`src/rtl/cic_interpolator.sv`:
```
// cic_interpolator
//   Interpolate-by-R CIC filter for the transmit path. Low-rate signed samples
//   enter through a valid/ready handshake, one per R clocks. They pass through
//   N comb stages at the input rate, are zero-stuffed, and then go through N
//   integrators at the clock rate. The R^(N-1) gain is removed by slicing, so
//   the DC gain is unity.
// Ports
//   clk, rst_n : clock and asynchronous active-low reset
//   en         : run request; low finishes the current frame, then flushes
//   in_valid   : d_in holds a sample
//   in_ready   : d_in is accepted this cycle when in_valid is also high
//   d_in       : signed input sample (IN_W bits)
//   out_valid  : d_out holds a filter output
//   d_out      : signed full-rate output sample (OUT_W bits)
//   underrun   : one-cycle pulse after a RUN sample slot with no input
//   busy       : high in RUN or FLUSH
module cic_interpolator #(
  parameter int R     = 8,
  parameter int N     = 3,
  parameter int IN_W  = 8,
  parameter int OUT_W = 8
) (
  input  logic                    clk,
  input  logic                    rst_n,
  input  logic                    en,
  input  logic                    in_valid,
  output logic                    in_ready,
  input  logic signed [IN_W-1:0]  d_in,
  output logic                    out_valid,
  output logic signed [OUT_W-1:0] d_out,
  output logic                    underrun,
  output logic                    busy
);

  localparam int LR = (R > 1) ? $clog2(R) : 1;
  localparam int W  = IN_W + (N - 1) * $clog2(R);
  localparam int FW = $clog2(N * R) + 1;
  localparam int VW = $clog2(N + 3);

  typedef enum logic [1:0] {IDLE, RUN, FLUSH} state_t;

  state_t                state_q, state_d;
  logic [LR-1:0]         phase_q, phase_d;
  logic [FW-1:0]         flush_cnt_q, flush_cnt_d;
  logic [VW-1:0]         vcnt_q, vcnt_d;
  logic                  out_valid_q, out_valid_d;
  logic                  underrun_q, underrun_d;
  logic                  slot_q, slot_d;
  logic signed [W-1:0]   dly_q [N];
  logic signed [W-1:0]   dly_d [N];
  logic signed [W-1:0]   comb_out_q, comb_out_d;
  logic signed [W-1:0]   inj_q, inj_d;
  logic signed [W-1:0]   integ_q [N];
  logic signed [W-1:0]   integ_d [N];
  logic signed [OUT_W-1:0] d_out_q, d_out_d;

  logic                  last;
  logic                  accept;
  logic                  comb_step;
  logic                  clear;
  logic signed [W-1:0]   x;
  logic signed [W-1:0]   cv [N+1];

  assign last     = (phase_q == LR'(R - 1));
  assign in_ready = rst_n & en & ((state_q == IDLE) | ((state_q == RUN) & last));
  assign accept   = in_valid & in_ready;
  assign busy     = (state_q != IDLE);
  assign out_valid = out_valid_q;
  assign underrun  = underrun_q;
  assign d_out     = d_out_q;

  always_comb begin
    state_d     = state_q;
    phase_d     = phase_q;
    flush_cnt_d = flush_cnt_q;
    vcnt_d      = vcnt_q;
    underrun_d  = 1'b0;
    comb_step   = 1'b0;
    clear       = 1'b0;
    x           = '0;

    case (state_q)
      IDLE: begin
        if (accept) begin
          state_d   = RUN;
          phase_d   = '0;
          vcnt_d    = '0;
          comb_step = 1'b1;
          x         = W'(d_in);
        end
      end
      RUN: begin
        phase_d = phase_q + 1'b1;
        // Every slot clocks the comb; a missing sample or the frame end feeds zero.
        if (last) begin
          comb_step = 1'b1;
          if (accept) x = W'(d_in);
          if (!en) begin
            state_d     = FLUSH;
            flush_cnt_d = FW'(N * R - 1);
          end else if (!in_valid) begin
            underrun_d = 1'b1;
          end
        end
      end
      FLUSH: begin
        if (flush_cnt_q == '0) begin
          state_d = IDLE;
          phase_d = '0;
          vcnt_d  = '0;
          clear   = 1'b1;
        end else begin
          flush_cnt_d = flush_cnt_q - 1'b1;
          phase_d     = phase_q + 1'b1;
          comb_step   = last;
        end
      end
      default: state_d = IDLE;
    endcase

    // out_valid rises N+2 clocks after the first accept, once the first
    // dependent sample has reached d_out.
    if (state_q != IDLE && state_d != IDLE && vcnt_q != VW'(N + 2))
      vcnt_d = vcnt_q + 1'b1;
    out_valid_d = (state_d != IDLE) && (vcnt_d == VW'(N + 2));

    cv[0] = x;
    for (int unsigned k = 0; k < N; k++)
      cv[k+1] = cv[k] - dly_q[k];
    for (int unsigned k = 0; k < N; k++)
      dly_d[k] = comb_step ? cv[k] : dly_q[k];
    comb_out_d = comb_step ? cv[N] : comb_out_q;
    slot_d     = comb_step;

    // Zero-stuffing: the comb result is injected only in the cycle after a slot.
    inj_d = slot_q ? comb_out_q : '0;

    integ_d[0] = integ_q[0] + inj_q;
    for (int unsigned k = 1; k < N; k++)
      integ_d[k] = integ_q[k] + integ_q[k-1];

    d_out_d = integ_q[N-1][W-1 -: OUT_W];

    if (clear) begin
      for (int unsigned k = 0; k < N; k++) begin
        dly_d[k]   = '0;
        integ_d[k] = '0;
      end
      comb_out_d = '0;
      slot_d     = 1'b0;
      inj_d      = '0;
      d_out_d    = '0;
    end
  end

  always_ff @(posedge clk or negedge rst_n) begin
    if (!rst_n) begin
      state_q     <= IDLE;
      phase_q     <= '0;
      flush_cnt_q <= '0;
      vcnt_q      <= '0;
      out_valid_q <= 1'b0;
      underrun_q  <= 1'b0;
      slot_q      <= 1'b0;
      comb_out_q  <= '0;
      inj_q       <= '0;
      d_out_q     <= '0;
      for (int unsigned k = 0; k < N; k++) begin
        dly_q[k]   <= '0;
        integ_q[k] <= '0;
      end
    end else begin
      state_q     <= state_d;
      phase_q     <= phase_d;
      flush_cnt_q <= flush_cnt_d;
      vcnt_q      <= vcnt_d;
      out_valid_q <= out_valid_d;
      underrun_q  <= underrun_d;
      slot_q      <= slot_d;
      comb_out_q  <= comb_out_d;
      inj_q       <= inj_d;
      d_out_q     <= d_out_d;
      for (int unsigned k = 0; k < N; k++) begin
        dly_q[k]   <= dly_d[k];
        integ_q[k] <= integ_d[k];
      end
    end
  end

endmodule

```
`config.mk`:
```
export PLATFORM = asap7
export DESIGN_NAME = cic_interpolator
export DESIGN_NICKNAME = d
export VERILOG_FILES = /design/src/rtl/cic_interpolator.sv
export SDC_FILE = /design/constraint.sdc
export NUM_CORES = 1
export LEC_CHECK = 0
export BUFFER_PORTS_ARGS = -buffer_cell BUFx4_ASAP7_75t_R
export CORE_ASPECT_RATIO = 1.25
export CORE_MARGIN = 1
export CORE_UTILIZATION = 35
export CORNER = BC
export CTS_CLUSTER_DIAMETER = 20
export DETAILED_ROUTE_END_ITERATION = 16
export PLACE_DENSITY_LB_ADDON = 0.25
export REMOVE_ABC_BUFFERS = 1
export SYNTH_ARGS = -nofsm -noshare
export SYNTH_HDL_FRONTEND = slang
export SYNTH_SLANG_ARGS = --single-unit
```
`constraint.sdc`:
```
# times in ps, capacitances in fF
create_clock -name clk -period 770 [get_ports clk]
set_input_delay 38.5 -clock clk [delete_from_list [all_inputs] [get_ports clk]]
set_output_delay 38.5 -clock clk [all_outputs]
set_load 1 [all_outputs]
```
==> flow_summary_export.csv, run 1 <==
group,metric,value,unit
run_status,status,"finished clean",
logic_synthesis,area_fraction_in_and_or_nand_and_nor_cells_after_synthesis,13.4,%
clock_network,clock_sinks,125,
clock_network,cts_setup_buffers,0,
grt,grt_use_total,5.46,%
logic_synthesis,yosys.area_share.xor_xnor,10.9,%
logic_synthesis,synth_top_cell_area_share,42.4,%
logic_synthesis,synth_cell_types,45,
placed_design,post-dp-hpwl,1.18,mm
timing,slew-limit-headroom,4.17,%
timing,timing.final.setup_violations,0,
logic_synthesis,postSynthRegisterBits,125,
critical_path,r2r_cell_count,27,
floorplan,io-pin-count,24,
floorplan,die_x,18.0,um
clock_network,cts_inserted_buffers,17,
detailed_routing,drt-pass1-iter-count,3,
logic_synthesis,ys_dominant_reg_cell,"DFFASRHQNx1_ASAP7_75t_R",
final_layout,drive_gt1_share,32.0,%
critical_path,cpMaxStageDelayCell,"DFFASRHQNx1_ASAP7_75t_R",
detailed_routing,detail_route.drc_violations,0,
grt,grt_start_max_net_pins,126,
timing,grt_setup_unrepaired,"no",
critical_path,worst_ep_required_time,814,ps
floorplan,floorplan.initialDensity,35.6,%
logic_synthesis,syn-instance-count,718,
detailed_routing,drt-initial-drc-count,133,
logic_synthesis,synth_comb_area_leader,"compound AO/OA/AOI/OAI gates",
critical_path,number_of_cells_on_the_critical_path,27,
final_layout,antenna_cells,0,
logic_synthesis,synth-seq-area-share,42.4,%
clock_network,max-clock-path-buffers,2,
timing,worst_slew_pin_slew,307,ps
placed_design,buffer_ports.inserted,23,
clock_network,clock-root-buffer,"BUFx4_ASAP7_75t_R",
logic_synthesis,yosys.area.top_type,"DFFASRHQNx1_ASAP7_75t_R",
logic_synthesis,synthesis.area,112,um2
floorplan,die_area,395,um2
logic_synthesis,yosysWarnings,1,
timing,worst_clock_skew,4.11,ps
logic_synthesis,async_flop_share,100,%
critical_path,critical-path-max-stage-delay,59,ps
flow_run,cap_violations,0,
detailed_routing,dr_total_vias,6368,
critical_path,cp_num_buf_inv,6,
critical_path,worst-endpoint-arrival,762,ps
grt,first_global_vias,6149,
timing,report.final.hold_viol_count,0,
logic_synthesis,synth-adder-area-share,11.7,%
hold_path,worstHoldPathType,"primary input to asynchronous set/reset pin",
timing,setup_total_negative_slack,0,ps
logic_synthesis,synth_top_cells_by_area,"DFFASRHQNx1_ASAP7_75t_R 42%, XNOR2x2_ASAP7_75t_R 6.7%, MAJx2_ASAP7_75t_R 6.2%, FAx1_ASAP7_75t_R 5.5%, XOR2x2_ASAP7_75t_R 4.0%",
clock_network,h_tree_levels,4,
critical_path,end_kind,"flip-flop",
detailed_routing,route.detailed.wl_per_inst,1.64,um
detailed_routing,final_antenna_net_count,0,
floorplan,num_rows,73,
detailed_routing,vias_per_cell,6.27,
final_layout,area_delta_synth_final,13.6,%
logic_synthesis,compound_gate_fraction_of_synth_area,15.1,%
timing,report.final.slew_viol_count,0,
critical_path,worst-setup-path-type,"flip-flop to flip-flop",
final_layout,n_fill_cell,1551,
grt,global_route_wire_length_before_repair,2.85,mm
timing,clock.fmax,1390,MHz
grt,grt_overflow,0,
final_layout,number_of_nets_at_the_end_of_the_flow,898,
clock_network,tritoncts,"done",
floorplan,core_area,314,um2
clock_network,worstSkewPairLatency,62,ps
clock_network,postCtsResizedCells,0,
critical_path,timing.critical_path.from_type,"flip-flop",
clock_network,cts.hold.buffers_added,4,
critical_path,critical_path.top_delay_family,"adder cells",
placed_design,place_congestion,0.528,
critical_path,maximum_fanout_encountered_on_the_critical_timing_path,14,
logic_synthesis,syn_avg_cell_area,0.156,um2
timing,final_period_minus_worst_setup_slack,718,ps
timing,post-route-period-util,93.3,%
clock_network,path_clk_slew,11,ps
detailed_routing,finalWirelength,1.66,mm
floorplan,die_y,22.0,um
stage by stage:
step,setup slack (ps),utilization [%],cell area (um2),instances,hold slack (ps)
floorplan,88.1,-,114,807,21.6
global placement,62.3,38.6,121,979,36.8
detailed placement,53.2,38.6,121,979,37.1
CTS,48.8,40.5,127,1015,0.144
global route,20.2,40.5,127,1015,0.258
finish,52.0,40.5,127,1015,1.80
worst min-delay path, stage by stage:
cell,delay [ps]
BUFx2_ASAP7_75t_R,10
BUFx4_ASAP7_75t_R,19
BUFx2_ASAP7_75t_R,15
routing by layer:
metal	GRT usage, %	wire length, um	share of wire (%)
M5	1.43	28	1.7
M6	0	0	0
M7	0	0	0
M3	11.7	904	54
M2	11.8	647	39
M4	1.60	79	4.8
area by class of cell:
cell class / instances / area (um2) / share of cell area, %
Sequential cell: 125 / 47.4 / 37.3
Tie cell: 125 / 5.47 / 4.30
Clock inverter: 7 / 0.569 / 0.448
Clock buffer: 25 / 4.90 / 3.86
Inverter: 97 / 4.24 / 3.34
Tap cell: 146 / 4.26 / 3.35
Multi-Input combinational cell: 460 / 57.2 / 45.1
Timing Repair Buffer: 30 / 2.96 / 2.33
cell usage after synthesis, types with 4 or more instances:
cell	count
AND2x2_ASAP7_75t_R	39
AND3x1_ASAP7_75t_R	11
AND4x1_ASAP7_75t_R	9
AO21x1_ASAP7_75t_R	34
AO22x1_ASAP7_75t_R	22
AOI211x1_ASAP7_75t_R	4
AOI21x1_ASAP7_75t_R	6
BUFx2_ASAP7_75t_R	31
DFFASRHQNx1_ASAP7_75t_R	125
FAx1_ASAP7_75t_R	30
INVx1_ASAP7_75t_R	97
MAJx2_ASAP7_75t_R	53
NAND2x1_ASAP7_75t_R	16
NOR2x1_ASAP7_75t_R	47
OA211x2_ASAP7_75t_R	10
OA21x2_ASAP7_75t_R	17
OAI21x1_ASAP7_75t_R	14
OAI22x1_ASAP7_75t_R	18
OR2x2_ASAP7_75t_R	12
OR3x1_ASAP7_75t_R	11
XNOR2x2_ASAP7_75t_R	47
XOR2x2_ASAP7_75t_R	28
registers in the layout (all words and copies together) (netlist names):
| register | cells |
|---|---|
| integ_q | 42 |
| dly_q | 30 |
| comb_out_q | 14 |
| inj_q | 14 |
| d_out | 8 |
| flush_cnt_q | 6 |
| phase_q | 3 |
| vcnt_q | 3 |
| state_q | 2 |
| out_valid | 1 |
| slot_q | 1 |
| underrun | 1 |
worst paths after layout:
check	start	end	slack (ps)
worst max-delay path	phase_q[0]	comb_out_q[11]	52
worst min-delay path	rst_n	dly_q[30]	2
worst max register to register	phase_q[0]	comb_out_q[11]	52
worst min register to register	flush_cnt_q[5]	flush_cnt_q[5]	37
max in group asynchronous	rst_n	integ_q[22]	654
min in group clk	in_valid	underrun	8
cells in the final DEF (no fill, tap or decap), types with 3 or more instances in the layout:
master and n:
AND2x2_ASAP7_75t_R 39, AND3x1_ASAP7_75t_R 11, AND4x1_ASAP7_75t_R 9, AND5x1_ASAP7_75t_R 3
AO21x1_ASAP7_75t_R 34, AO221x1_ASAP7_75t_R 3, AO22x1_ASAP7_75t_R 22, AOI211x1_ASAP7_75t_R 4
AOI21x1_ASAP7_75t_R 6, AOI22x1_ASAP7_75t_R 3, BUFx10_ASAP7_75t_R 16, BUFx12_ASAP7_75t_R 4
BUFx2_ASAP7_75t_R 5, BUFx4_ASAP7_75t_R 24, BUFx8_ASAP7_75t_R 3, DFFASRHQNx1_ASAP7_75t_R 125
FAx1_ASAP7_75t_R 30, INVx1_ASAP7_75t_R 97, INVx3_ASAP7_75t_R 3, INVx4_ASAP7_75t_R 4
MAJx2_ASAP7_75t_R 53, NAND2x1_ASAP7_75t_R 16, NOR2x1_ASAP7_75t_R 47, NOR3x1_ASAP7_75t_R 3
OA211x2_ASAP7_75t_R 10, OA21x2_ASAP7_75t_R 17, OAI21x1_ASAP7_75t_R 14, OAI22x1_ASAP7_75t_R 18
OR2x2_ASAP7_75t_R 12, OR3x1_ASAP7_75t_R 11, OR4x1_ASAP7_75t_R 3, TIEHIx1_ASAP7_75t_R 125
XNOR2x2_ASAP7_75t_R 47, XOR2x2_ASAP7_75t_R 28
logic make-up (layout without fill, tap and decap cells):
family                     Yosys count  after routing
and+or+nand+nor                    161            161
xor gates and xnor gates            76             76
buffers and inverters              132            159
AOI/OAI and AO/OA                  140            140
adders and majority gates           83             83
DFF                                125            125
other                                1            125
Power of run 1 is not shown: default switching activity piles up to over one toggle a cycle in this logic, so the estimate is an artifact.
==> run 2, diff against run 1 <==
--- a/config.mk
+++ b/config.mk
@@ -6,7 +6,7 @@
 export NUM_CORES = 1
 export LEC_CHECK = 0
 export BUFFER_PORTS_ARGS = -buffer_cell BUFx4_ASAP7_75t_R
-export CORE_ASPECT_RATIO = 1.25
+export CORE_ASPECT_RATIO = 0.5
 export CORE_MARGIN = 1
 export CORE_UTILIZATION = 35
 export CORNER = BC
==> run 2 against run 1 <==
Compared with the run above: final cell count decreased by 3.5%; count of clock-buffer cells in the layout decreased by 2; non-clock buffer count decreased by 2; die area increased by 0.99%; worst setup slack got worse by 4.1 ps; global-route usage increased by 0.19 points; via count increased by 0.80%; critical path type unchanged.
==> flow_summary_export.csv, run 2 (same netlist as run 1, synthesis figures left out) <==
group,metric,value,unit
grt,global_route_wire_length_before_repair,2.89,mm
timing,slew-limit-headroom,15.7,%
flow_run,cap_violations,0,
final_layout,largest_reg_flops,42,
clock_network,clock_sinks,125,
clock_network,clock-root-buffer,"BUFx8_ASAP7_75t_R",
detailed_routing,m2_length,729,um
final_layout,final_cell_mix,"125 x DFFASRHQNx1_ASAP7_75t_R, 125 x TIEHIx1_ASAP7_75t_R, 97 x INVx1_ASAP7_75t_R",
grt,grt_start_max_net_pins,127,
clock_network,path_clk_slew,9,ps
detailed_routing,vias_per_cell,6.56,
timing,clock.fmax,1380,MHz
critical_path,end_kind,"flip-flop",
final_layout,largest_register_by_flop_count,"integ_q",
placed_design,buffer_ports.inserted,23,
detailed_routing,final_antenna_net_count,0,
detailed_routing,drt-initial-drc-count,84,
timing,setup_total_negative_slack,0,ps
final_layout,multi_input_comb_area,57.2,um2
placed_design,place_congestion,0.530,
detailed_routing,dr_total_vias,6419,
clock_network,max-clock-path-buffers,2,
critical_path,critical-path-max-stage-delay,60,ps
floorplan,io-pin-count,24,
clock_network,tritoncts,"done",
clock_network,cts_inserted_buffers,17,
final_layout,storage_cell_area,47.4,um2
final_layout,number_of_nets_at_the_end_of_the_flow,896,
critical_path,worst-setup-path-type,"flip-flop to flip-flop",
detailed_routing,drt-pass1-iter-count,4,
floorplan,die_y,14.6,um
floorplan,num_rows,46,
timing,report.final.hold_viol_count,0,
critical_path,timing.critical_path.from_type,"flip-flop",
detailed_routing,finalWirelength,1.72,mm
placed_design,dpl-instance-area,121,um2
placed_design,post-dp-hpwl,1.22,mm
hold_path,worstHoldPathType,"primary input to asynchronous set/reset pin",
timing,final_period_minus_worst_setup_slack,722,ps
final_layout,postLayoutCellArea,127,um2
grt,first_global_vias,6059,
timing,post-route-period-util,93.8,%
final_layout,drive_gt1_share,31.5,%
critical_path,cpMaxStageDelayCell,"FAx1_ASAP7_75t_R",
clock_network,worstSkewPairLatency,60,ps
final_layout,biggestRegsByFlops,"integ_q (42), dly_q (30)",
detailed_routing,m4_wire_length,82,um
timing,timing.final.setup_violations,0,
clock_network,h_tree_levels,4,
floorplan,die_x,27.3,um
critical_path,worst_ep_required_time,810,ps
timing,worst_clock_skew,6.39,ps
critical_path,maximum_fanout_encountered_on_the_critical_timing_path,14,
grt,grt_overflow,0,
detailed_routing,route.detailed.wl_per_inst,1.76,um
detailed_routing,routed-wl-m3,865,um
final_layout,antenna_cells,0,
final_layout,area_delta_synth_final,14.0,%
final_layout,n_fill_cell,1498,
run_status,status,"finished clean",
timing,worst_slew_pin_slew,270,ps
detailed_routing,detail_route.drc_violations,0,
grt,grt_use_total,5.65,%
critical_path,worst-endpoint-arrival,762,ps
timing,report.final.slew_viol_count,0,
floorplan,floorplan.initialDensity,35.7,%
timing,grt_setup_unrepaired,"no",
floorplan,core_area,313,um2
floorplan,die_area,399,um2
## run 2: layer usage
layer  part of all wire [%]  vias up  GRT usage (%)
M1                        -     2450              -
M2                       42     3757           12.7
M3                       50      174           11.2
M4                      4.8       38           1.72
M5                      2.7        0           2.03
M6                        0        0              0
M7                        0        -              0
## run 2: through the flow
stage,utilization [%],worst slack [ps],hold WS [ps],instances
floorplan,-,88.1,21.6,807
global placement,38.4,60.8,36.5,948
detailed placement,38.5,50.6,37.5,949
CTS,40.7,47.2,8.50,979
global route,40.7,15.2,6.38,979
finish,40.7,47.9,2.46,979
## run 2: what timing repair did
item | 4_1_cts | 5_1_grt
endpoints found under the setup margin | 0 | 0
gates resized for setup | 0 | 0
hold buffers | 2 | 0
setup buffers | 0 | 0
hold endpoints to repair | 1 | 0
## run 2: critical path: cells and delay by family (launching register included)
kind                       cells  cell delay (ps)
buffers and inverters          6               81
and+or+nand+nor                5              106
DFF                            1               58
AOI/OAI and AO/OA              6              134
xor gates and xnor gates       2               62
adders and majority gates      8              255
## run 2: path summary, 6_finish.rpt
path                                      from             end  slack [ps]  depth (start not counted)
worst min register to register  flush_cnt_q[5]  flush_cnt_q[5]          37                          1
worst max-delay path                phase_q[0]  comb_out_q[11]          48                         27
max in group asynchronous                rst_n     integ_q[10]         676                          2
min in group clk                      in_valid        underrun          11                          4
worst min-delay path                     rst_n      state_q[0]           2                          2
worst max register to register      phase_q[0]  comb_out_q[11]          48                         27
## run 2: final cells by class
type / instances / share of cell area [%]
clock buffers: 23 / 4.92
clock inverters: 5 / 0.320
inverters: 97 / 3.33
multi-input cells: 460 / 44.9
flip-flops and latches: 125 / 37.2
well taps: 116 / 2.66
tie cells: 125 / 4.29
repair buffers: 28 / 2.35
Power of run 2 is left out for the same reason.
==> run 3, diff against run 2 <==
--- a/config.mk
+++ b/config.mk
@@ -5,13 +5,14 @@
 export SDC_FILE = /design/constraint.sdc
 export NUM_CORES = 1
 export LEC_CHECK = 0
-export BUFFER_PORTS_ARGS = -buffer_cell BUFx4_ASAP7_75t_R
+export BUFFER_PORTS_ARGS = -buffer_cell BUFx2_ASAP7_75t_R
 export CORE_ASPECT_RATIO = 0.5
 export CORE_MARGIN = 1
-export CORE_UTILIZATION = 35
+export CORE_UTILIZATION = 30
 export CORNER = BC
 export CTS_CLUSTER_DIAMETER = 20
 export DETAILED_ROUTE_END_ITERATION = 16
+export GPL_TIMING_DRIVEN = 0
 export PLACE_DENSITY_LB_ADDON = 0.25
 export REMOVE_ABC_BUFFERS = 1
 export SYNTH_ARGS = -nofsm -noshare
==> run 3 against run 2 <==
Compared with the run above: cell area is 0.94% higher; sequential share of layout area is 0.35 points lower; hold slack better by 3.6 ps; register-to-register slack better by 2 ps; die area is 15% higher; clock skew is 0.81 ps lower.
==> flow_summary_export.csv, run 3 (same netlist as run 1, synthesis figures left out) <==
group,metric,value,unit
placed_design,place_congestion,0.530,
final_layout,largest_register_by_flop_count,"integ_q",
critical_path,end_kind,"flip-flop",
critical_path,cpMaxStageDelayCell,"AND4x2_ASAP7_75t_R",
critical_path,worst-setup-path-type,"primary input to flip-flop",
clock_network,worstSkewPairLatency,60,ps
hold_path,worstHoldPathType,"primary input to asynchronous set/reset pin",
clock_network,path_clk_slew,10,ps
detailed_routing,final_antenna_net_count,0,
clock_network,clock_sinks,125,
detailed_routing,routed-wl-m3,875,um
floorplan,die_y,15.6,um
timing,timing.final.setup_violations,0,
final_layout,multi_input_comb_area,57.2,um2
placed_design,buffer_ports.inserted,23,
clock_network,cts_inserted_buffers,17,
detailed_routing,m2_length,724,um
final_layout,biggestRegsByFlops,"integ_q (42), dly_q (30)",
critical_path,worst-endpoint-arrival,776,ps
timing,grt_setup_unrepaired,"no",
final_layout,antenna_cells,0,
floorplan,io-pin-count,24,
grt,grt_start_max_net_pins,60,
timing,report.final.hold_viol_count,0,
clock_network,tritoncts,"done",
placed_design,dpl-instance-area,121,um2
detailed_routing,m4_wire_length,78,um
grt,grt_overflow,0,
grt,first_global_vias,6087,
final_layout,postLayoutCellArea,129,um2
critical_path,critical-path-max-stage-delay,41,ps
floorplan,floorplan.initialDensity,30.4,%
clock_network,h_tree_levels,4,
final_layout,largest_reg_flops,42,
final_layout,area_delta_synth_final,15.0,%
timing,final_period_minus_worst_setup_slack,739,ps
final_layout,number_of_nets_at_the_end_of_the_flow,900,
final_layout,layout.cells.non_filler,996,
floorplan,die_area,458,um2
timing,worst_slew_pin_slew,157,ps
grt,global_route_wire_length_before_repair,2.88,mm
detailed_routing,drt-initial-drc-count,140,
placed_design,post-dp-hpwl,1.23,mm
floorplan,core_area,368,um2
critical_path,r2r_cell_count,28,
detailed_routing,route.detailed.wl_per_inst,1.72,um
detailed_routing,vias_per_cell,6.45,
final_layout,storage_cell_area,47.4,um2
timing,worst_clock_skew,5.58,ps
clock_network,clock-root-buffer,"BUFx8_ASAP7_75t_R",
critical_path,crit_path_frequent_cell,"FAx1_ASAP7_75t_R",
timing,clock.fmax,1350,MHz
critical_path,maximum_fanout_encountered_on_the_critical_timing_path,59,
final_layout,drive_gt1_share,32.1,%
timing,slew-limit-headroom,51.0,%
detailed_routing,detail_route.drc_violations,0,
timing,report.final.slew_viol_count,0,
detailed_routing,finalWirelength,1.71,mm
detailed_routing,dr_total_vias,6426,
timing,post-route-period-util,96.0,%
final_layout,n_fill_cell,1761,
flow_run,cap_violations,0,
clock_network,postCtsResizedCells,0,
clock_network,max-clock-path-buffers,2,
floorplan,die_x,29.3,um
grt,grt_use_total,4.81,%
placed_design,numPlacedInstances,959,
critical_path,worst_ep_required_time,807,ps
detailed_routing,drt-pass1-iter-count,4,
floorplan,num_rows,50,
final_layout,final_cell_mix,"125 x DFFASRHQNx1_ASAP7_75t_R, 125 x TIEHIx1_ASAP7_75t_R, 97 x INVx1_ASAP7_75t_R",
run_status,status,"finished clean",
critical_path,timing.critical_path.from_type,"primary input",
==> run 3: path summary, 6_finish.rpt <==
path	startpoint	end	slack, ps
setup / recovery	rst_n	comb_out_q[11]	31
hold / removal	rst_n	integ_q[14]	6
setup reg to reg	phase_q[0]	comb_out_q[11]	50
hold reg to reg	flush_cnt_q[5]	flush_cnt_q[5]	38
max in group asynchronous	rst_n	dly_q[32]	698
min in group clk	d_in[7]	dly_q[40]	9
==> run 3: through the flow <==
step	hold slack, ps	TNS (ps)	worst slack (ps)	util (%)
after floorplan	21.6	0	88.1	-
after global placement	36.3	-786	-166	32.5
after detailed placement	37.4	-81.9	-35.5	32.8
after CTS	3.63	0	25.4	34.9
after global routing	5.75	0	5.30	34.9
final	6.03	0	30.7	34.9
==> run 3: critical path: cells and delay by family <==
kind                     cells  cell delay, ps
buffers and inverters        9             146
XOR/XNOR                     4             116
AND/OR/NAND/NOR              5             114
adder cells (fa/ha/maj)      7             201
AO/OA/AOI/OAI                6             126
==> run 3: final cells by class <==
type | instances | share of cell area [%]
multi-input combinational | 460 | 44.5
sequential | 125 | 36.9
clock buffer | 25 | 5.44
tie | 125 | 4.25
inverter | 97 | 3.30
tap | 126 | 2.86
timing repair buffer | 32 | 2.38
clock inverter | 6 | 0.397
==> run 3: repair_timing <==
item | CTS | global route
setup buffers | 0 | 2
setup endpoints to repair | 0 | 2
endpoints found under the hold margin | 13 | 0
hold buffers | 4 | 0
==> run 3: routing by layer <==
| metal | up-vias | part of all wire [%] | track usage (%) |
|---|---|---|---|
| M4 | 34 | 4.6 | 1.50 |
| M1 | 2460 | - | - |
| M5 | 0 | 2.1 | 1.44 |
| M2 | 3787 | 42 | 10.7 |
| M6 | 0 | 0 | 0 |
| M3 | 145 | 51 | 9.76 |
| M7 | - | 0 | 0 |
Power of run 3 is left out for the same reason.
